[src/rtl/lcd_hd44780_responder.sv]
// Panel-side HD44780 responder: decodes controller bus cycles, holds DDRAM/cursor state,
// models the busy flag and answers status/data reads.
module lcd_hd44780_responder #(
   parameter int unsigned BUSY_CYCLES  = 40,
   parameter int unsigned CLEAR_CYCLES = 1640
) (
   input  logic       clk,
   input  logic       rst_n,
   input  logic       lcd_rs,
   input  logic       lcd_rw,
   input  logic       lcd_e,
   input  logic [7:0] lcd_data_in,
   output logic [7:0] lcd_data_out,
   output logic       lcd_data_oe,
   output logic       busy,
   output logic [6:0] addr_counter,
   output logic       display_on,
   output logic       wr_valid,
   output logic [6:0] wr_addr,
   output logic [7:0] wr_char,
   output logic       protocol_err,
   input  logic [6:0] dbg_addr,
   output logic [7:0] dbg_char
);

   localparam int unsigned AW      = 7;
   localparam int unsigned DW      = 8;
   localparam int unsigned DEPTH   = 128;
   localparam int unsigned MAX_CYC = (CLEAR_CYCLES > BUSY_CYCLES) ? CLEAR_CYCLES : BUSY_CYCLES;
   localparam int unsigned CW      = $clog2(MAX_CYC + 1);
   localparam logic [DW-1:0] CHAR_SPACE = 8'h20;

   typedef enum logic [0:0] {S_IDLE = 1'b0, S_BUSY = 1'b1} state_t;

   state_t          state_q, state_d;
   logic [CW-1:0]   cnt_q, cnt_d;
   logic            e_q, e_d;
   logic            rs_lat_q, rs_lat_d;
   logic            rw_lat_q, rw_lat_d;
   logic            seen_rise_q, seen_rise_d;
   logic            mid_chg_q, mid_chg_d;
   logic [AW-1:0]   ac_q, ac_d;
   logic            id_q, id_d;
   logic            s_q, s_d;
   logic            disp_q, disp_d;
   logic            oe_q, oe_d;
   logic [DW-1:0]   dout_q, dout_d;
   logic            wr_valid_q, wr_valid_d;
   logic [AW-1:0]   wr_addr_q, wr_addr_d;
   logic [DW-1:0]   wr_char_q, wr_char_d;
   logic            perr_q, perr_d;
   logic            fill_q, fill_d;
   logic [AW-1:0]   fill_addr_q, fill_addr_d;
   logic [DW-1:0]   ddram_q [DEPTH];

   logic            rise_c, fall_c, is_busy_c;
   logic            busy_start_c, busy_long_c;
   logic            mem_we_c;
   logic [AW-1:0]   mem_waddr_c;
   logic [DW-1:0]   mem_wdata_c;
   logic [DW-1:0]   cmd_c;

   // Cursor step following the two-line DDRAM map; off-map addresses wrap mod 128.
   function automatic logic [AW-1:0] ac_step(input logic [AW-1:0] a, input logic inc);
      logic [AW-1:0] r;
      if (inc) begin
         if (a == 7'h27)      r = 7'h40;
         else if (a == 7'h67) r = 7'h00;
         else                 r = a + AW'(1);
      end else begin
         if (a == 7'h00)      r = 7'h67;
         else if (a == 7'h40) r = 7'h27;
         else                 r = a - AW'(1);
      end
      return r;
   endfunction

   // State register
   always_ff @(posedge clk or negedge rst_n) begin
      if (!rst_n) begin
         state_q <= S_IDLE;
         cnt_q   <= '0;
      end else begin
         state_q <= state_d;
         cnt_q   <= cnt_d;
      end
   end

   // Next-state: busy counter loaded at an accepted write, idle once it reaches zero
   always_comb begin
      state_d = state_q;
      cnt_d   = cnt_q;
      case (state_q)
         S_IDLE: begin
            if (busy_start_c) begin
               state_d = S_BUSY;
               cnt_d   = busy_long_c ? CW'(CLEAR_CYCLES - 1) : CW'(BUSY_CYCLES - 1);
            end
         end
         S_BUSY: begin
            if (cnt_q == '0) state_d = S_IDLE;
            else             cnt_d   = cnt_q - CW'(1);
         end
         default: state_d = S_IDLE;
      endcase
   end

   // Output/datapath: strobe decode, reads, command execution, clear fill
   always_comb begin
      rise_c       = lcd_e & ~e_q;
      fall_c       = ~lcd_e & e_q;
      is_busy_c    = (state_q == S_BUSY);
      cmd_c        = lcd_data_in;
      busy_start_c = 1'b0;
      busy_long_c  = 1'b0;
      mem_we_c     = 1'b0;
      mem_waddr_c  = fill_addr_q;
      mem_wdata_c  = CHAR_SPACE;
      e_d          = lcd_e;
      rs_lat_d     = rs_lat_q;
      rw_lat_d     = rw_lat_q;
      seen_rise_d  = seen_rise_q;
      mid_chg_d    = mid_chg_q;
      ac_d         = ac_q;
      id_d         = id_q;
      s_d          = s_q;
      disp_d       = disp_q;
      oe_d         = oe_q;
      dout_d       = dout_q;
      wr_valid_d   = 1'b0;
      wr_addr_d    = wr_addr_q;
      wr_char_d    = wr_char_q;
      perr_d       = 1'b0;
      fill_d       = fill_q;
      fill_addr_d  = fill_addr_q;

      if (fill_q) begin
         mem_we_c    = 1'b1;
         fill_addr_d = fill_addr_q + AW'(1);
         if (fill_addr_q == AW'(DEPTH - 1)) fill_d = 1'b0;
      end

      if (rise_c) begin
         rs_lat_d    = lcd_rs;
         rw_lat_d    = lcd_rw;
         seen_rise_d = 1'b1;
         mid_chg_d   = 1'b0;
         if (lcd_rw) begin
            oe_d   = 1'b1;
            dout_d = lcd_rs ? ddram_q[ac_q] : {is_busy_c, ac_q};
         end
      end else if (lcd_e && e_q) begin
         if ((lcd_rs != rs_lat_q) || (lcd_rw != rw_lat_q)) mid_chg_d = 1'b1;
      end

      if (fall_c) begin
         oe_d   = 1'b0;
         dout_d = '0;
      end

      if (fall_c && seen_rise_q) begin
         perr_d = mid_chg_q;
         if (rw_lat_q) begin
            if (rs_lat_q) begin
               if (is_busy_c) perr_d = 1'b1;
               else           ac_d   = ac_step(ac_q, id_q);
            end
         end else if (is_busy_c) begin
            perr_d = 1'b1;
         end else if (rs_lat_q) begin
            mem_we_c     = 1'b1;
            mem_waddr_c  = ac_q;
            mem_wdata_c  = cmd_c;
            wr_valid_d   = 1'b1;
            wr_addr_d    = ac_q;
            wr_char_d    = cmd_c;
            ac_d         = ac_step(ac_q, id_q);
            busy_start_c = 1'b1;
         end else begin
            // Instruction decode keyed on the highest set bit
            busy_start_c = (cmd_c != '0);
            if (cmd_c[7]) begin
               ac_d = cmd_c[6:0];
            end else if (cmd_c[6] || cmd_c[5]) begin
               ac_d = ac_q;
            end else if (cmd_c[4]) begin
               if (!cmd_c[3]) ac_d = ac_step(ac_q, cmd_c[2]);
            end else if (cmd_c[3]) begin
               disp_d = cmd_c[2];
            end else if (cmd_c[2]) begin
               id_d = cmd_c[1];
               s_d  = cmd_c[0];
            end else if (cmd_c[1]) begin
               ac_d        = '0;
               busy_long_c = 1'b1;
            end else if (cmd_c[0]) begin
               ac_d        = '0;
               id_d        = 1'b1;
               fill_d      = 1'b1;
               fill_addr_d = '0;
               busy_long_c = 1'b1;
            end
         end
      end
   end

   always_ff @(posedge clk or negedge rst_n) begin
      if (!rst_n) begin
         e_q         <= 1'b0;
         rs_lat_q    <= 1'b0;
         rw_lat_q    <= 1'b0;
         seen_rise_q <= 1'b0;
         mid_chg_q   <= 1'b0;
         ac_q        <= '0;
         id_q        <= 1'b1;
         s_q         <= 1'b0;
         disp_q      <= 1'b0;
         oe_q        <= 1'b0;
         dout_q      <= '0;
         wr_valid_q  <= 1'b0;
         wr_addr_q   <= '0;
         wr_char_q   <= '0;
         perr_q      <= 1'b0;
         fill_q      <= 1'b0;
         fill_addr_q <= '0;
      end else begin
         e_q         <= e_d;
         rs_lat_q    <= rs_lat_d;
         rw_lat_q    <= rw_lat_d;
         seen_rise_q <= seen_rise_d;
         mid_chg_q   <= mid_chg_d;
         ac_q        <= ac_d;
         id_q        <= id_d;
         s_q         <= s_d;
         disp_q      <= disp_d;
         oe_q        <= oe_d;
         dout_q      <= dout_d;
         wr_valid_q  <= wr_valid_d;
         wr_addr_q   <= wr_addr_d;
         wr_char_q   <= wr_char_d;
         perr_q      <= perr_d;
         fill_q      <= fill_d;
         fill_addr_q <= fill_addr_d;
      end
   end

   // DDRAM: reset restores the blank-space image
   always_ff @(posedge clk or negedge rst_n) begin
      if (!rst_n) begin
         for (int i = 0; i < int'(DEPTH); i++) ddram_q[i] <= CHAR_SPACE;
      end else if (mem_we_c) begin
         ddram_q[mem_waddr_c] <= mem_wdata_c;
      end
   end

   assign lcd_data_out = dout_q;
   assign lcd_data_oe  = oe_q;
   assign busy         = is_busy_c;
   assign addr_counter = ac_q;
   assign display_on   = disp_q;
   assign wr_valid     = wr_valid_q;
   assign wr_addr      = wr_addr_q;
   assign wr_char      = wr_char_q;
   assign protocol_err = perr_q;
   assign dbg_char     = ddram_q[dbg_addr];

endmodule

[config.mk]
export PLATFORM = asap7
export DESIGN_NAME = lcd_hd44780_responder
export DESIGN_NICKNAME = d
export VERILOG_FILES = /design/src/rtl/lcd_hd44780_responder.sv
export SDC_FILE = /design/constraint.sdc
export NUM_CORES = 2
export LEC_CHECK = 0
export ABC_AREA = 1
export ABC_CLOCK_PERIOD_IN_PS = 313
export BUFFER_PORTS_ARGS = -buffer_cell BUFx2_ASAP7_75t_R
export CAP_MARGIN = 40
export CORE_ASPECT_RATIO = 1.4
export CORE_MARGIN = 1
export CORE_UTILIZATION = 30
export CORNER = BC
export DETAILED_ROUTE_END_ITERATION = 10
export MAX_ROUTING_LAYER = M5
export PLACE_DENSITY = 0.47
export SLEW_MARGIN = 20
export SYNTH_ARGS = -nofsm -noshare
export SYNTH_HDL_FRONTEND = slang
export SYNTH_SLANG_ARGS = --single-unit
[constraint.sdc]
# times in ps, capacitances in fF
create_clock -name clk -period 313 [get_ports clk]
set_input_delay 62.6 -clock clk [delete_from_list [all_inputs] [get_ports clk]]
set_output_delay 62.6 -clock clk [all_outputs]
set_load 0.5 [all_outputs]
# Word level (Yosys, flattened, before mapping)
# Index checks and enable logic that the tools add are counted.
[op_classes]
add_sub_neg = 4
order_cmp = 4
eq_ne = 15
n_mux = 109
bitwise_logic = 14
reduce_logical = 21
[ops]
columns = ["op", "count"]
rows = [
  ["bitwise mux 1024 bit", 1],
  ["two-way mux 7 bit", 35],
  ["binary-select mux 8 bit (select 7 bit)", 2],
  ["two-way mux 8 bit", 13],
  ["demux 8 bit (select 7 bit)", 1],
  ["two-way mux 1 bit", 52],
  ["two-way mux 11 bit", 3],
  ["greater-or-equal comparator 8 bit (second input constant)", 3],
  ["NOT 7 -> 8 bit", 3],
  ["one-hot mux 11 bit (2 select lines)", 1],
  ["equality test 7 bit (second input constant)", 3],
  ["AND reduction 8 bit", 2],
  ["adder 7 x 1 -> 7 bit (second input constant)", 2],
  ["logical NOT 11 bit", 1],
  ["subtractor 11 x 1 -> 11 bit (second input constant)", 1],
  ["AND reduction 10 bit", 1],
  ["nonzero test 2 bit", 5],
  ["NOT 1 bit", 9],
  ["< comparator 8 x 1 -> 1 bit (second input constant)", 1],
  ["!= test 2 bit (second input constant)", 4],
  ["nonzero test 8 bit", 1],
  ["equality test 7 x 6 -> 1 bit (second input constant)", 1],
  ["logical NOT 7 bit", 1],
  ["subtractor 7 x 1 -> 7 bit (second input constant)", 1],
  ["12 further kinds", 20],
]
[word_totals]
ff_bits = 1084
in_bits = 20
output_inout_bits = 43
word_cells = 313

# Longest topological paths before layout
[logic_depth]
word_depth = 14
mapped_depth = 15
mapped_depth_nobuf = 14

# Least setup slack after synthesis
# OpenSTA, ideal clock, no wires.
[synth_timing]
kind = "input to register"
startpoint = "in lcd_e"
endpoint = "reg ddram_q[501] (netlist bit)"
setup_time_ps = 15.4
arrival_ps = 311.9
t_required_ps = 297.6
path_slack_ps = -14.3
path_stages = 15
n_path_buf = 4
cell_sequence = "NOR2x1 -> AND2x2 -> NAND2x2 -> NOR2x2 -> NAND2x2 -> BUFx6f -> NOR2x1 -> AOI21x1 -> NAND2x2 -> NOR2x1 -> BUFx3 -> BUFx6f -> BUFx4f -> NAND3x1 -> OAI21x1"
[synth_via]
elab_chain_len = 10
word_cells_on_any_way = 13
classes_between = "2 x order compare; 6 x mux; 3 x bitwise; 2 x reduce/logical"
[synth_lines]
columns = ["element", "line", "source"]
rows = [
  ["start, declared", "11", "input logic lcd_e,"],
  ["NOT 1 bit *", "111", "fall_c = ~lcd_e & e_q;"],
  ["AND 1 bit *", "111", ""],
  ["logical AND 1 bit *", "161", "if (fall_c && seen_rise_q) begin"],
  ["two-way mux 7 bit", "161", ""],
  ["NOT 7 -> 8 bit (implied by the code)", "252", "ddram_q[mem_waddr_c] <= mem_wdata_c;"],
  ["greater-or-equal comparator 8 bit (implied by the code) / < comparator 8 x 1 -> 1 bit (equally long branches)", "252", ""],
  ["logical AND 1 bit (implied by the code)", "252", ""],
  ["two-way mux 8 bit (implied by the code)", "252", ""],
  ["demux 8 bit (select 7 bit)", "252", ""],
  ["bitwise mux 1024 bit", "252", ""],
  ["end signal, assigned by index", "252", ""],
  ["end, declared", "54", "logic [DW-1:0] ddram_q [DEPTH];"],
]
# Every way passes the cells marked *; elsewhere a longest branch is shown, timed or not.
# A chain may end at the register's enable or synchronous reset.

# Worst setup path in the final report
[layout_timing]
startpoint = "in dbg_addr[1]"
endpoint = "out dbg_char[7]"
[layout_via]
elab_chain_len = 4
[layout_lines]
columns = ["element", "line", "source"]
rows = [
  ["start, declared", "22", "input logic [6:0] dbg_addr,"],
  ["NOT 7 -> 8 bit (implied by the code)", "265", "assign dbg_char = ddram_q[dbg_addr];"],
  ["binary-select mux 8 bit (select 7 bit)", "265", ""],
  ["two-way mux 8 bit (implied by the code) (2 in a row)", "265", ""],
  ["end, declared", "23", "output logic [7:0] dbg_char"],
]
# No other way between the ends. The select of a mux whose other input is x is not followed.

==> flow_summary.yaml <==
sta:
  worst_pin_slew_ps: 161.5
  tns_ps: -22223
  rsz0062_at_grt: "true"
  finalCritPeriodShare_pct: 121.9
  setup_violations: 1041
  hold_violations: 0
  period_needed_ps: 381.6
  slew_headroom_pct: 49.54
  finClkSkew_ps: 15.87
  fmax_ghz: 2.621
  drv_slew: 0
  fin_ws_ps: -68.60
floorplanning:
  die-width_um: 55.13
  num_rows: 275
  die_area_um2: 4210
  die_h_um: 76.38
  pin_count: 63
  core-area_um2: 3941
  initial_utilization_pct: 30.08
clock_network:
  root_buffer: "BUFx16f"
  htree_levels: 2
  cts_buffer_depth: 3
  cts.sinks: 1084
  path_clk_slew_ps: 14
  cts_tree: "done"
  clkLatencyLatePin_ps: 96
  cts_buffers: 59
power_and_ir_drop:
  p_comb_share_pct: 65.3
  p_seq_share_pct: 15.9
  clkPwrFrac_pct: 18.8
  p_sw_share_pct: 48.50
  ir_worst_vdd_v: 0.009137
  p_int_mw: 13.84
  powerDensity_nw_per_um2: 18640
  power.leakage_nw: 863.6
  power_switching_mw: 13.04
detailed_routing:
  drc: 0
  vias: 99350
  drt_pre_antenna_iters: 7
  routed_wl_mm: 46.65
  via_per_inst: 8.188
  wl_per_cell_um: 3.845
  postRouteAntennaNets: 0
  drtIter0Drc: 1770
synth:
  synthTopCellsByArea: "DFFASRHQNx1 (35%), OAI21x1 (19%), NAND2x1 (8.3%)"
  netlist_top_cells_count: "OAI21x1 (1897), NAND2x1 (1124), AO21x1 (1091)"
  syn_area_per_cell_um2: 0.1279
  yosysTopAreaCell: "DFFASRHQNx1"
  synthCells: 9269
  yosysMostFrequentCell: "OAI21x1"
  synthDistinctLibCells: 40
  ys_warn_count: 1
  ys.flop_type: "DFFASRHQNx1"
  yosys.area.top_type_share_pct: 34.66
  synth-seq-cells: 1084
  syn_area_um2: 1185
  async_flop_share_pct: 100.0
  synth-seq-area-share_pct: 34.66
worst_setup_path:
  timing.critical_path.mode_cell: "OAI21x1"
  path_max_fanout: 37
  worstPathCellList: "BUFx5 -> BUFx6f -> BUFx6f -> AO21x1 -> OAI22x1 -> OAI21x1 -> NOR2x1 -> OAI21x1 -> AOI21x1 -> OAI21x1 -> NAND2x1 -> BUFx3"
  critPathCaptureType: "output pin"
  crit_type: "in2out"
  worstPathRequired_ps: 250
  worst_path_max_delay_cell: "AO21x1"
  arrival_ps: 319
  slowest_delay_ps: 32
  critPathLaunchType: "input port"
global_route:
  grt_max_degree: 63
  grt_overflow_total: 0
  grt_first_pass_wirelength_mm: 62.47
  grt_pass1_vias: 83060
  gr-usage-all-layers_pct: 16.52
min_path:
  hold_class: "in2reg"
place:
  io_buffers: 62
  placedCellCount: 11650
  place_congestion: 0.6985
  dp_hpwl_mm: 34.65
final_layout:
  n_antenna_cell: 0
  fillers: 19130
  layout.cells.non_filler: 12130
  drive_above_1_share_pct: 22.36
  area_growth_pct: 21.62
  nets: 11280
run_status:
  outcome: "complete, but fails checks"
  violations: "setup timing"
job:
  maxCapViolations: 0
==> state kept, by name (all words and copies together), names as in the netlist <==
name and flops:
rs_lat_q 1, protocol_err 1, cnt_q 11, wr_addr 7, display_on 1, wr_valid 1
fill_q 1, rw_lat_q 1, mid_chg_q 1, wr_char 8, addr_counter 7, seen_rise_q 1
id_q 1, busy 1, lcd_data_out 8, fill_addr_q 7, lcd_data_oe 1, e_q 1
ddram_q 1024
==> area by class of cell <==
type                       count  area, µm²  share of cell area (%)
sequential                  1084      410.9                   28.50
tap                          827      24.12                   1.673
timing repair buffer        1629      204.3                   14.17
multi-input combinational   6306      673.6                   46.72
clock buffer                  84      30.41                   2.109
clock inverter                20      1.764                  0.1224
inverter                    1099      49.30                   3.419
tie                         1084      47.41                   3.289
==> metrics by stage <==
step | utilization (%) | hold WS, ps | cell area (µm²) | total power [mW] | setup WS (ps)
after floorplan | - | 36.81 | 1237 | 15.23 | -3.303
after global placement | 33.98 | 38.87 | 1339 | 19.89 | -76.36
after detailed placement | 33.98 | 39.45 | 1339 | 19.93 | -73.83
after CTS | 35.69 | 0.8249 | 1407 | 25.87 | -75.17
after global routing | 36.58 | 11.84 | 1442 | 27.48 | -71.17
final | 36.58 | 22.11 | 1442 | 26.88 | -68.60
==> kinds of logic after synthesis <==
family,share of synthesized area (%)
AOI/OAI and AO/OA,35.39
xor gates and xnor gates,0.2165
buffers and inverters,9.261
DFF,34.66
other,0.003690
and+or+nand+nor,20.46
==> repair_timing <==
| item | in CTS | in global routing |
|---|---|---|
| setup endpoints to repair | 1032 | 1045 |
| hold buffers | 32 | 0 |
| pin swaps | 288 | 351 |
| gates cloned | 31 | 40 |
| endpoints found under the hold margin | 46 | 0 |
| gates resized for setup | 347 | 305 |
| setup buffers | 135 | 171 |
==> worst paths after layout <==
kind / start / to / slack [ps] / cells after the start
setup / recovery: dbg_addr[1] / dbg_char[7] / -69 / 12
hold / removal: lcd_e / e_q / 22 / 5
setup reg to reg: e_q / ddram_q[574] / -35 / 17
hold reg to reg: ddram_q[990] / ddram_q[990] / 41 / 1
max in group asynchronous: rst_n / ddram_q[149] / 157 / 5
min in group asynchronous: rst_n / ddram_q[750] / 28 / 4
==> power groups by stage <==
stage	registers, mW	clock network, mW	logic [mW]
finish	4.28	5.05	17.5
global route	4.30	5.24	17.9
CTS	4.29	5.09	16.5
detailed placement	4.37	0	15.6
global placement	4.37	0	15.5
floorplan	4.29	0	10.9
==> routing by layer <==
metal / wire (µm) / track usage (%)
M2: 16630 / 28.28
M3: 25470 / 29.29
M4: 3759 / 1.945
M5: 789 / 1.425
M6: 0 / -
M7: 0 / -
==> cells in the final DEF (no fill, tap or decap), drive strengths merged <==
cell type  Yosys  final
DFFASRHQN   1084   1084
NOR2         539    541
OAI21       1897   1897
AOI21        453    453
OAI22        136    136
OR4            4      4
OA211          3      3
TIEHI          1   1084
AO32           1      1
INV         1099   1119
OR3            1      1
OA22           3      3
XOR2          13     13
NAND3        307    307
AO21        1091   1091
AOI211        31     31
AO221          1      1
BUF          782   1713
AND4           2      2
OA21         226    226
OR5            1      1
NAND2       1208   1209
AOI221         1      1
AND5           3      3
XNOR2          3      3
AOI22          2      2
AND2         261    261
AO22           1      1
AND3         110    110
OR2            1      1
NOR3           4      4
==> critical path: cells and delay by family <==
family          cells  cell delay, ps
compound gates      6              98
buf+inv             4              73
simple gates        2              34
(Power assumes the default switching activity.)
